--- src/rtl/adder_subtractor.sv ---
`default_nettype none
// ============================================================================
// Module   : adder_subtractor
// Brief    : Registered WIDTH-bit two's-complement adder/subtractor, 1-cycle
//            latency, with carry, signed overflow and zero flags.
// Revision : 1.0 - initial release
// ============================================================================
module adder_subtractor #(
    parameter int WIDTH = 4
) (
    input  logic             clk,
    input  logic             rst_n,
    input  logic [WIDTH-1:0] A,
    input  logic [WIDTH-1:0] B,
    input  logic             mode,
    input  logic             in_valid,
    output logic [WIDTH-1:0] result,
    output logic             carry,
    output logic             overflow,
    output logic             zero,
    output logic             out_valid
);

    logic [WIDTH-1:0] w_b;
    logic [WIDTH-1:0] w_sum;
    logic [WIDTH:0]   w_c;

    // Subtraction is A + ~B + 1: invert B and inject mode as the carry-in.
    assign w_b    = B ^ {WIDTH{mode}};
    assign w_c[0] = mode;

    generate
        for (genvar i = 0; i < WIDTH; i++) begin : g_fa
            assign w_sum[i]  = A[i] ^ w_b[i] ^ w_c[i];
            assign w_c[i+1]  = (A[i] & w_b[i]) | (w_c[i] & (A[i] ^ w_b[i]));
        end
    endgenerate

    logic [WIDTH-1:0] result_q, result_d;
    logic             carry_q, carry_d;
    logic             overflow_q, overflow_d;
    logic             zero_q, zero_d;
    logic             out_valid_q, out_valid_d;

    always_comb begin
        result_d    = result_q;
        carry_d     = carry_q;
        overflow_d  = overflow_q;
        zero_d      = zero_q;
        out_valid_d = in_valid;
        if (in_valid) begin
            result_d   = w_sum;
            carry_d    = w_c[WIDTH];
            overflow_d = w_c[WIDTH] ^ w_c[WIDTH-1];
            zero_d     = (w_sum == '0);
        end
    end

    always_ff @(posedge clk) begin
        if (!rst_n) begin
            result_q    <= '0;
            carry_q     <= 1'b0;
            overflow_q  <= 1'b0;
            zero_q      <= 1'b0;
            out_valid_q <= 1'b0;
        end else begin
            result_q    <= result_d;
            carry_q     <= carry_d;
            overflow_q  <= overflow_d;
            zero_q      <= zero_d;
            out_valid_q <= out_valid_d;
        end
    end

    assign result    = result_q;
    assign carry     = carry_q;
    assign overflow  = overflow_q;
    assign zero      = zero_q;
    assign out_valid = out_valid_q;

endmodule
`default_nettype wire

--- config.mk ---
export PLATFORM = ihp-sg13g2
export DESIGN_NAME = adder_subtractor
export DESIGN_NICKNAME = d
export VERILOG_FILES = /design/src/rtl/adder_subtractor.sv
export SDC_FILE = /design/constraint.sdc
export NUM_CORES = 1
export LEC_CHECK = 0
export BUFFER_PORTS_ARGS = -buffer_cell sg13g2_buf_2
export CORE_AREA = 18 18 81 84
export DETAILED_ROUTE_END_ITERATION = 10
export DIE_AREA = 0 0 99 102
export GPL_ROUTABILITY_DRIVEN = 1
export PLACE_DENSITY = 0.57
export SYNTH_ARGS = -nofsm -noshare
export SYNTH_HDL_FRONTEND = slang
export SYNTH_SLANG_ARGS = --single-unit
--- constraint.sdc ---
create_clock -name clk -period 1.3 [get_ports clk]
set_input_delay 0.26 -clock clk [delete_from_list [all_inputs] [get_ports clk]]
set_output_delay 0.26 -clock clk [all_outputs]
set_load 0.02 [all_outputs]
==> results of run 1 <==
## kinds of logic (layout without fill, tap and decap cells)
| kind of cell | Yosys count | after routing |
|---|---|---|
| other cells | 1 | 8 |
| xor+xnor | 9 | 9 |
| mux | 2 | 2 |
| simple gates | 32 | 32 |
| buf+inv | 7 | 32 |
| compound gates | 18 | 18 |
| flops | 8 | 8 |
## how the worst min path moves through the flow
stage / startpoint / slack, ns / to / depth (start not counted)
floorplan: carry / 0.32 / carry / 2
finish: in_valid / 0.29 / out_valid / 3
CTS: in_valid / 0.29 / out_valid / 3
global placement: carry / 0.28 / carry / 2
global route: carry / 0.30 / carry / 2
detailed placement: carry / 0.28 / carry / 2
## cell usage after synthesis (2+ instances only)
cell      instances  share of area
a21oi_1           6          0.048
a22oi_1           2          0.019
and2_1            5          0.040
dfrbpq_1          8           0.34
inv_1             3          0.014
mux2_1            2          0.032
nand2_1          10          0.064
nand2b_1          3          0.024
nor2_1            3          0.019
nor2b_1           3          0.024
o21ai_1           8          0.064
or2_1             2          0.016
or2_2             2          0.019
xnor2_1           4          0.051
xor2_1            5          0.064
## through the flow
step | setup slack, ns | util
global placement | 0.104 | 0.329
CTS | 0.214 | 0.336
finish | 0.211 | 0.336
detailed placement | 0.0481 | 0.329
floorplan | 0.234 | -
global route | 0.139 | 0.336
## cell type report
cell class / instances / area share
inverters: 4 / 0.0202
multi-input cells: 61 / 0.466
tie cells: 8 / 0.0431
flip-flops and latches: 8 / 0.291
repair buffers: 25 / 0.160
clock buffers: 3 / 0.0202
## report_power, final
group	switching [W]	internal [W]
clock network	0.0000526	0.0000456
registers	0.00000522	0.000354
logic	0.0000746	0.0000638
total	0.000132	0.000464
## registers in the layout, summed over array words and instances, names as in the netlist
signal / count
carry: 1
out_valid: 1
overflow: 1
result: 4
zero: 1
## placed cells by master, fill, tap and decap left out, types with 3 or more instances in the layout
cell	instances
inv_1	3
tiehi	8
nor2b_1	3
o21ai_1	8
xor2_1	5
and2_1	5
a21oi_1	6
buf_2	22
xnor2_1	4
nor2_1	3
buf_1	6
dfrbpq_1	8
nand2b_1	3
nand2_1	10
## critical path, stage by stage
cell and delay (ns):
buf_2 0.10, buf_1 0.12, or2_2 0.10, a221oi_1 0.08
nor3_2 0.19, mux2_1 0.21, a21oi_2 0.06
## per-layer routing
layer	share of wire	up-vias	wire length, µm
Metal5	0	-	0
Metal2	0.53	241	1130
Metal4	0.0028	0	6
Metal3	0.46	2	978
Metal1	-	318	-
==> flow_summary.json, run 1 <==
{
  "yosysSeqAreaShare": 0.345,
  "cts-htree-levels": 1,
  "gp_congestion": 0.518,
  "cts_resized": 0,
  "clock_sinks": 8,
  "grt_pass1_vias": 582,
  "power_w": 0.000596,
  "syn_avg_cell_area_um2": 14.8,
  "syn_area_um2": 1140,
  "worstMarginPinSlew_ns": 0.177,
  "initial_utilization": 0.284,
  "synth_mux_area_frac": 0.0319,
  "cp.required_ns": 1.34,
  "metal3_usage": 0.0476,
  "setup_violations": 0,
  "overflow": 0,
  "final_area_um2": 1350,
  "layout-drive-gt1-share": 0.248,
  "area_growth_pct": 18.5,
  "ant_nets": 0,
  "postCtsHoldBufs": 0,
  "multi_input_area_um2": 628,
  "pin_count": 20,
  "worst_r2r_endpoint": "result[0]",
  "drt_pass1_iterations": 2,
  "nFillCells": 283,
  "n_antenna_cell": 0,
  "core-area_um2": 4010,
  "slew_violations": 0,
  "cts-root-buf": "buf_2",
  "dpl_cell_area_um2": 1320,
  "cts.path.max_buffers": 2,
  "setup_tns_ns": 0,
  "worstSetupEndpointType": "flip-flop",
  "min_period_ns": 1.09,
  "peakVddDrop_v": 0.00501,
  "io_buffers": 19,
  "rsz0062_at_grt": "no",
  "nWellTaps": 0,
  "ys_types": 26,
  "gr-usage-metal2": 0.0823,
  "synthSimpleGateAreaFrac": 0.249,
  "period_share": 0.837,
  "die-area_um2": 10100,
  "cts_made_buffers": 3,
  "r2r_slack_ns": 0.80,
  "grt_usage": 0.0316,
  "crit_path_start": "mode",
  "startpoint_type": "primary input",
  "vias_per_cell": 5.15,
  "routed_wirelength_um": 2110,
  "status": "complete, no violations",
  "fmax_mhz": 919,
  "synth_comb_area_leader": "simple AND/OR/NAND/NOR gates",
  "leakagePower_nw": 170,
  "synth_compound_area_frac": 0.156,
  "critPathCapture": "overflow",
  "timing.rr.start": "result[0]",
  "place_inst": 106,
  "synth_cells": 77,
  "final_cells": 109,
  "clock_latency_ns": 0.15,
  "ys.flop_type": "dfrbpq_1",
  "first_iter_violations": 18,
  "yosysWarningCount": 1,
  "cts_tree": "built",
  "nets": 123,
  "max_slew_margin": 0.929,
  "grt_pass1_wl_um": 3510,
  "remaining_drc_errors": 0,
  "cp_data_arrival_time_ns": 1.13,
  "reg2reg_depth": 3,
  "hpwlAfterDp_um": 1760,
  "wl_per_cell_um": 19.4,
  "path_max_fanout": 7,
  "hold_viol": 0,
  "holdCritPathClass": "in -> reg",
  "grt.busiest_layer": "Metal2",
  "crit_type": "in -> reg",
  "grt_max_degree": 9,
  "die_h_um": 102,
  "p_per_area_nw_per_um2": 442,
  "antenna_found_initial": 0,
  "clkTransAtPathRegs_ns": 0.05,
  "seqCellArea_um2": 392,
  "vias": 561,
  "rows": 17,
  "die_w_um": 99,
  "hold_slack_ns": 0.287,
  "drv_fanout": 0,
  "synth-xor-area-share": 0.115,
  "metal4_usage": 0,
  "skew_ns": 0,
  "post-cts-setup-buffers": 0,
  "ys_ff_latch": 8,
  "cap_violations": 0
}
No activity file was read; power rests on OpenSTA's default activity.
==> run 2, diff against run 1 <==
PLACE_DENSITY = 0.59   (was 0.57)
clock period = 0.9 ns   (was 1.3 ns; I/O delays follow)
==> flow_summary.json, run 2 (synthesis gave the netlist of run 1 again) <==
{
  "clock_latency_ns": 0.15,
  "cap_violations": 0,
  "layout_common_cells": "buf_2, buf_1, nand2_1",
  "cts_tree": "built",
  "cp_data_arrival_time_ns": 0.96,
  "violations": "setup timing",
  "vias": 597,
  "period_share": 1.02,
  "nFillCells": 274,
  "reg2reg_depth": 3,
  "largest_reg_flops": 4,
  "clkTransAtPathRegs_ns": 0.04,
  "layout-drive-gt1-share": 0.303,
  "wl_metal2_um": 1010,
  "clock_sinks": 8,
  "postCtsHoldBufs": 0,
  "routed_wirelength_um": 2100,
  "grt_usage": 0.0316,
  "core-area_um2": 4010,
  "timing.rr.start": "result[2]",
  "antenna_found_initial": 0,
  "post-route-util": 0.386,
  "place_inst": 114,
  "path_max_fanout": 8,
  "r2r_slack_ns": 0.40,
  "max_stage_delay_ns": 0.21,
  "drv_fanout": 0,
  "worstMarginPinSlew_ns": 0.173,
  "path_depth": 8,
  "status": "finished, violations left",
  "die_w_um": 99,
  "hold_viol": 0,
  "fmax_mhz": 1080,
  "skew_ns": 0,
  "cts_made_buffers": 3,
  "final_common_cell": "buf_2",
  "setup_slack_ns": -0.0222,
  "cp_common_cell": "buf_16",
  "drt_pass1_iterations": 4,
  "wl_metal3_um": 1050,
  "initial_utilization": 0.284,
  "cts-htree-levels": 1,
  "hpwlAfterDp_um": 1680,
  "area_growth_pct": 36.0,
  "min_delay_worst_endpoint": "out_valid",
  "grt_pass1_vias": 591,
  "setup_violations": 1,
  "nWellTaps": 0,
  "min_period_ns": 0.922,
  "cts.path.max_buffers": 2,
  "remaining_drc_errors": 0,
  "seqCellArea_um2": 392,
  "pin_count": 20,
  "crit_type": "in -> reg",
  "ant_nets": 0,
  "cp.required_ns": 0.93,
  "final_cells": 119,
  "leakagePower_nw": 160,
  "holdCritPathClass": "in -> reg",
  "first_iter_violations": 30,
  "multi_input_area_um2": 650,
  "worstSetupEndpointType": "flip-flop",
  "crit_family": "compound AO/OA/AOI/OAI gates",
  "wl_per_cell_um": 17.6,
  "slew_violations": 0,
  "holdPathStages": 3,
  "cts-root-buf": "buf_2",
  "n_antenna_cell": 0,
  "max_slew_margin": 0.931,
  "die-area_um2": 10100,
  "nets": 133,
  "p_per_area_nw_per_um2": 576,
  "die_h_um": 102,
  "gp_congestion": 0.487,
  "rows": 17,
  "critPathBufInv": 3,
  "peakVddDrop_v": 0.00259,
  "startpoint_type": "primary input",
  "wl_metal4_um": 38,
  "worst_r2r_endpoint": "result[2]",
  "io_buffers": 19,
  "vias_per_cell": 5.02,
  "grt_max_degree": 9,
  "grt_pass1_wl_um": 3460,
  "overflow": 0,
  "slowest_stage": "mux2_1",
  "min-delay-start": "in_valid",
  "crit_chain": "buf_16 > buf_16 > inv_4 > o21ai_1 > a221oi_1 > nor3_2 > mux2_1 > a21oi_2",
  "rsz0062_at_grt": "yes"
}
-- run 2: cell count changes in the layout (fill, tap and decap cells not counted), sizes merged --
cell	before	now
buf	28	38
-- run 2: report_power, final --
part,switching (W),internal (W)
Sequential,0.00000758,0.000512
Combinational,0.000112,0.000123
Clock,0.0000714,0.0000657
Total,0.000191,0.000700
-- run 2: cell type report --
class | instances | share of cell area
Inverter | 4 | 0.0176
Timing Repair Buffer | 35 | 0.254
Multi-Input combinational cell | 61 | 0.420
Clock buffer | 3 | 0.0176
Tie cell | 8 | 0.0375
Sequential cell | 8 | 0.253
-- run 2: metrics by stage --
step / hold WS [ns] / cell area, µm² / TNS (ns) / worst slack, ns / power [W]
after floorplan: 0.267 / 1210 / -0.0493 / -0.0429 / 0.000672
after global placement: 0.275 / 1400 / -0.826 / -0.189 / 0.000735
after detailed placement: 0.275 / 1400 / -0.876 / -0.196 / 0.000737
after CTS: 0.215 / 1500 / -0.0303 / -0.0287 / 0.000890
after global routing: 0.227 / 1550 / -0.212 / -0.0642 / 0.000941
final: 0.218 / 1550 / -0.0222 / -0.0222 / 0.000892
-- run 2: layer usage --
metal,track usage,share of wire,vias to the layer above
Metal2,0.0771,0.48,254
Metal1,-,-,337
Metal3,0.0517,0.50,6
Metal5,0,0,-
Metal4,0,0.018,0
-- run 2: how the worst max path moves through the flow --
stage / end / slack (ns) / startpoint
finish: overflow / -0.02 / mode
global placement: overflow / -0.19 / mode
floorplan: overflow / -0.04 / mode
global route: overflow / -0.06 / mode
CTS: overflow / -0.03 / mode
detailed placement: overflow / -0.20 / mode
-- run 2: tightest hold or removal path, cell delays in order --
cell	delay (ns)
buf_2	0.07
nand2_1	0.05
inv_1	0.04
-- run 2: repair_timing --
action                                  CTS  global route
pin swaps                                 3             9
setup buffers                             1             1
gates cloned                              0             0
endpoints found under the setup margin    1             5
resized for setup                         5             6
==> run 3, diff against run 2 <==
RECOVER_POWER = 25   (was default)
==> flow_summary.json, run 3 (synthesis gave the netlist of run 1 again) <==
{
  "wl_per_cell_um": 17.6,
  "skew_ns": 0,
  "nWellTaps": 0,
  "leakagePower_nw": 160,
  "initial_utilization": 0.284,
  "gp_congestion": 0.487,
  "violations": "setup timing",
  "power_w": 0.000891,
  "die_h_um": 102,
  "status": "finished, violations left",
  "core-area_um2": 4010,
  "clkTransAtPathRegs_ns": 0.04,
  "drt_pass1_iterations": 4,
  "die_w_um": 99,
  "crit_type": "in -> reg",
  "n_antenna_cell": 0,
  "overflow": 0,
  "cp_data_arrival_time_ns": 0.96,
  "drv_fanout": 0,
  "remaining_drc_errors": 0,
  "hold_slack_ns": 0.218,
  "slew_violations": 0,
  "post-place-ws_ns": -0.196,
  "setup_slack_ns": -0.0222,
  "fmax_mhz": 1080,
  "r2r_slack_ns": 0.40,
  "pin_count": 20,
  "cts_made_buffers": 3,
  "clock_sinks": 8,
  "layout-drive-gt1-share": 0.294,
  "vias_per_cell": 5.02,
  "slowest_stage": "mux2_1",
  "peakVddDrop_v": 0.00259,
  "path_max_fanout": 8,
  "cp.required_ns": 0.93,
  "ant_nets": 0,
  "area_growth_pct": 35.9,
  "max_stage_delay_ns": 0.21,
  "crit_family": "compound AO/OA/AOI/OAI gates",
  "vias": 597,
  "worstMarginPinSlew_ns": 0.173,
  "startpoint_type": "primary input",
  "min_period_ns": 0.922,
  "cts.path.max_buffers": 2,
  "cts-htree-levels": 1,
  "die-area_um2": 10100,
  "largest_reg_flops": 4,
  "grt_pass1_vias": 591,
  "io_buffers": 19,
  "antenna_found_initial": 0,
  "routed_wirelength_um": 2100,
  "postCtsHoldBufs": 0,
  "max_slew_margin": 0.931,
  "grt_max_degree": 9,
  "setup_tns_ns": -0.0222,
  "crit_chain": "buf_16 > buf_16 > inv_4 > o21ai_1 > a221oi_1 > nor3_2 > mux2_1 > a21oi_2",
  "rsz0062_at_grt": "yes",
  "cts_tree": "built",
  "final_common_cell": "buf_2",
  "rows": 17,
  "cts-root-buf": "buf_2",
  "layout_common_cells": "buf_2, buf_1, nand2_1",
  "grt_pass1_wl_um": 3460,
  "hold_viol": 0,
  "period_share": 1.02,
  "cp_common_cell": "buf_16",
  "clock_latency_ns": 0.15,
  "critPathBufInv": 3,
  "worstSetupEndpointType": "flip-flop",
  "cap_violations": 0,
  "setup_violations": 1,
  "first_iter_violations": 30,
  "nets": 133,
  "grt_usage": 0.0316,
  "p_per_area_nw_per_um2": 576,
  "hpwlAfterDp_um": 1680,
  "holdCritPathClass": "in -> reg"
}
[run 3: final timing paths]
path,start,cells after the start,to
worst min register to register,carry,2,carry
worst min-delay path,in_valid,3,out_valid
worst max-delay path,mode,8,overflow
worst max register to register,result[2],3,result[2]
[run 3: cell type report]
class	instances	area [µm²]
fill	275	2460
multi-input combinational	61	650
sequential	8	392
timing repair buffer	35	392
tie	8	58.1
clock buffer	3	27.2
inverter	4	27.2
[run 3: per-stage QoR]
step	instances	cell area (µm²)	util
after detailed placement	114	1400	0.350
after CTS	118	1500	0.375
after floorplan	84	1210	-
after global placement	114	1400	0.350
final	119	1550	0.386
after global routing	119	1550	0.386
[run 3: what timing repair did]
item | in CTS | in global routing
setup endpoints to repair | 1 | 5
pin swaps | 3 | 9
resized for setup | 5 | 6
setup buffers | 1 | 1
[run 3: metal layers]
metal   GRT usage  vias up  routed length (µm)
Metal1          -      337                   -
Metal2     0.0771      254                1010
Metal4          0        0                  38
Metal5          0        -                   0
Metal3     0.0517        6                1050
[run 3: where the power goes]
part	switching [W]	total, W	internal (W)
logic	0.000112	0.000234	0.000122
registers	0.00000753	0.000519	0.000512
clock network	0.0000714	0.000137	0.0000657
[run 3: worst register-to-register path, delay by kind of cell, from the launching register on]
family,cells,stage delay [ns]
flip-flops,1,0.19
AND/OR/NAND/NOR,2,0.13
AO/OA/AOI/OAI,1,0.06
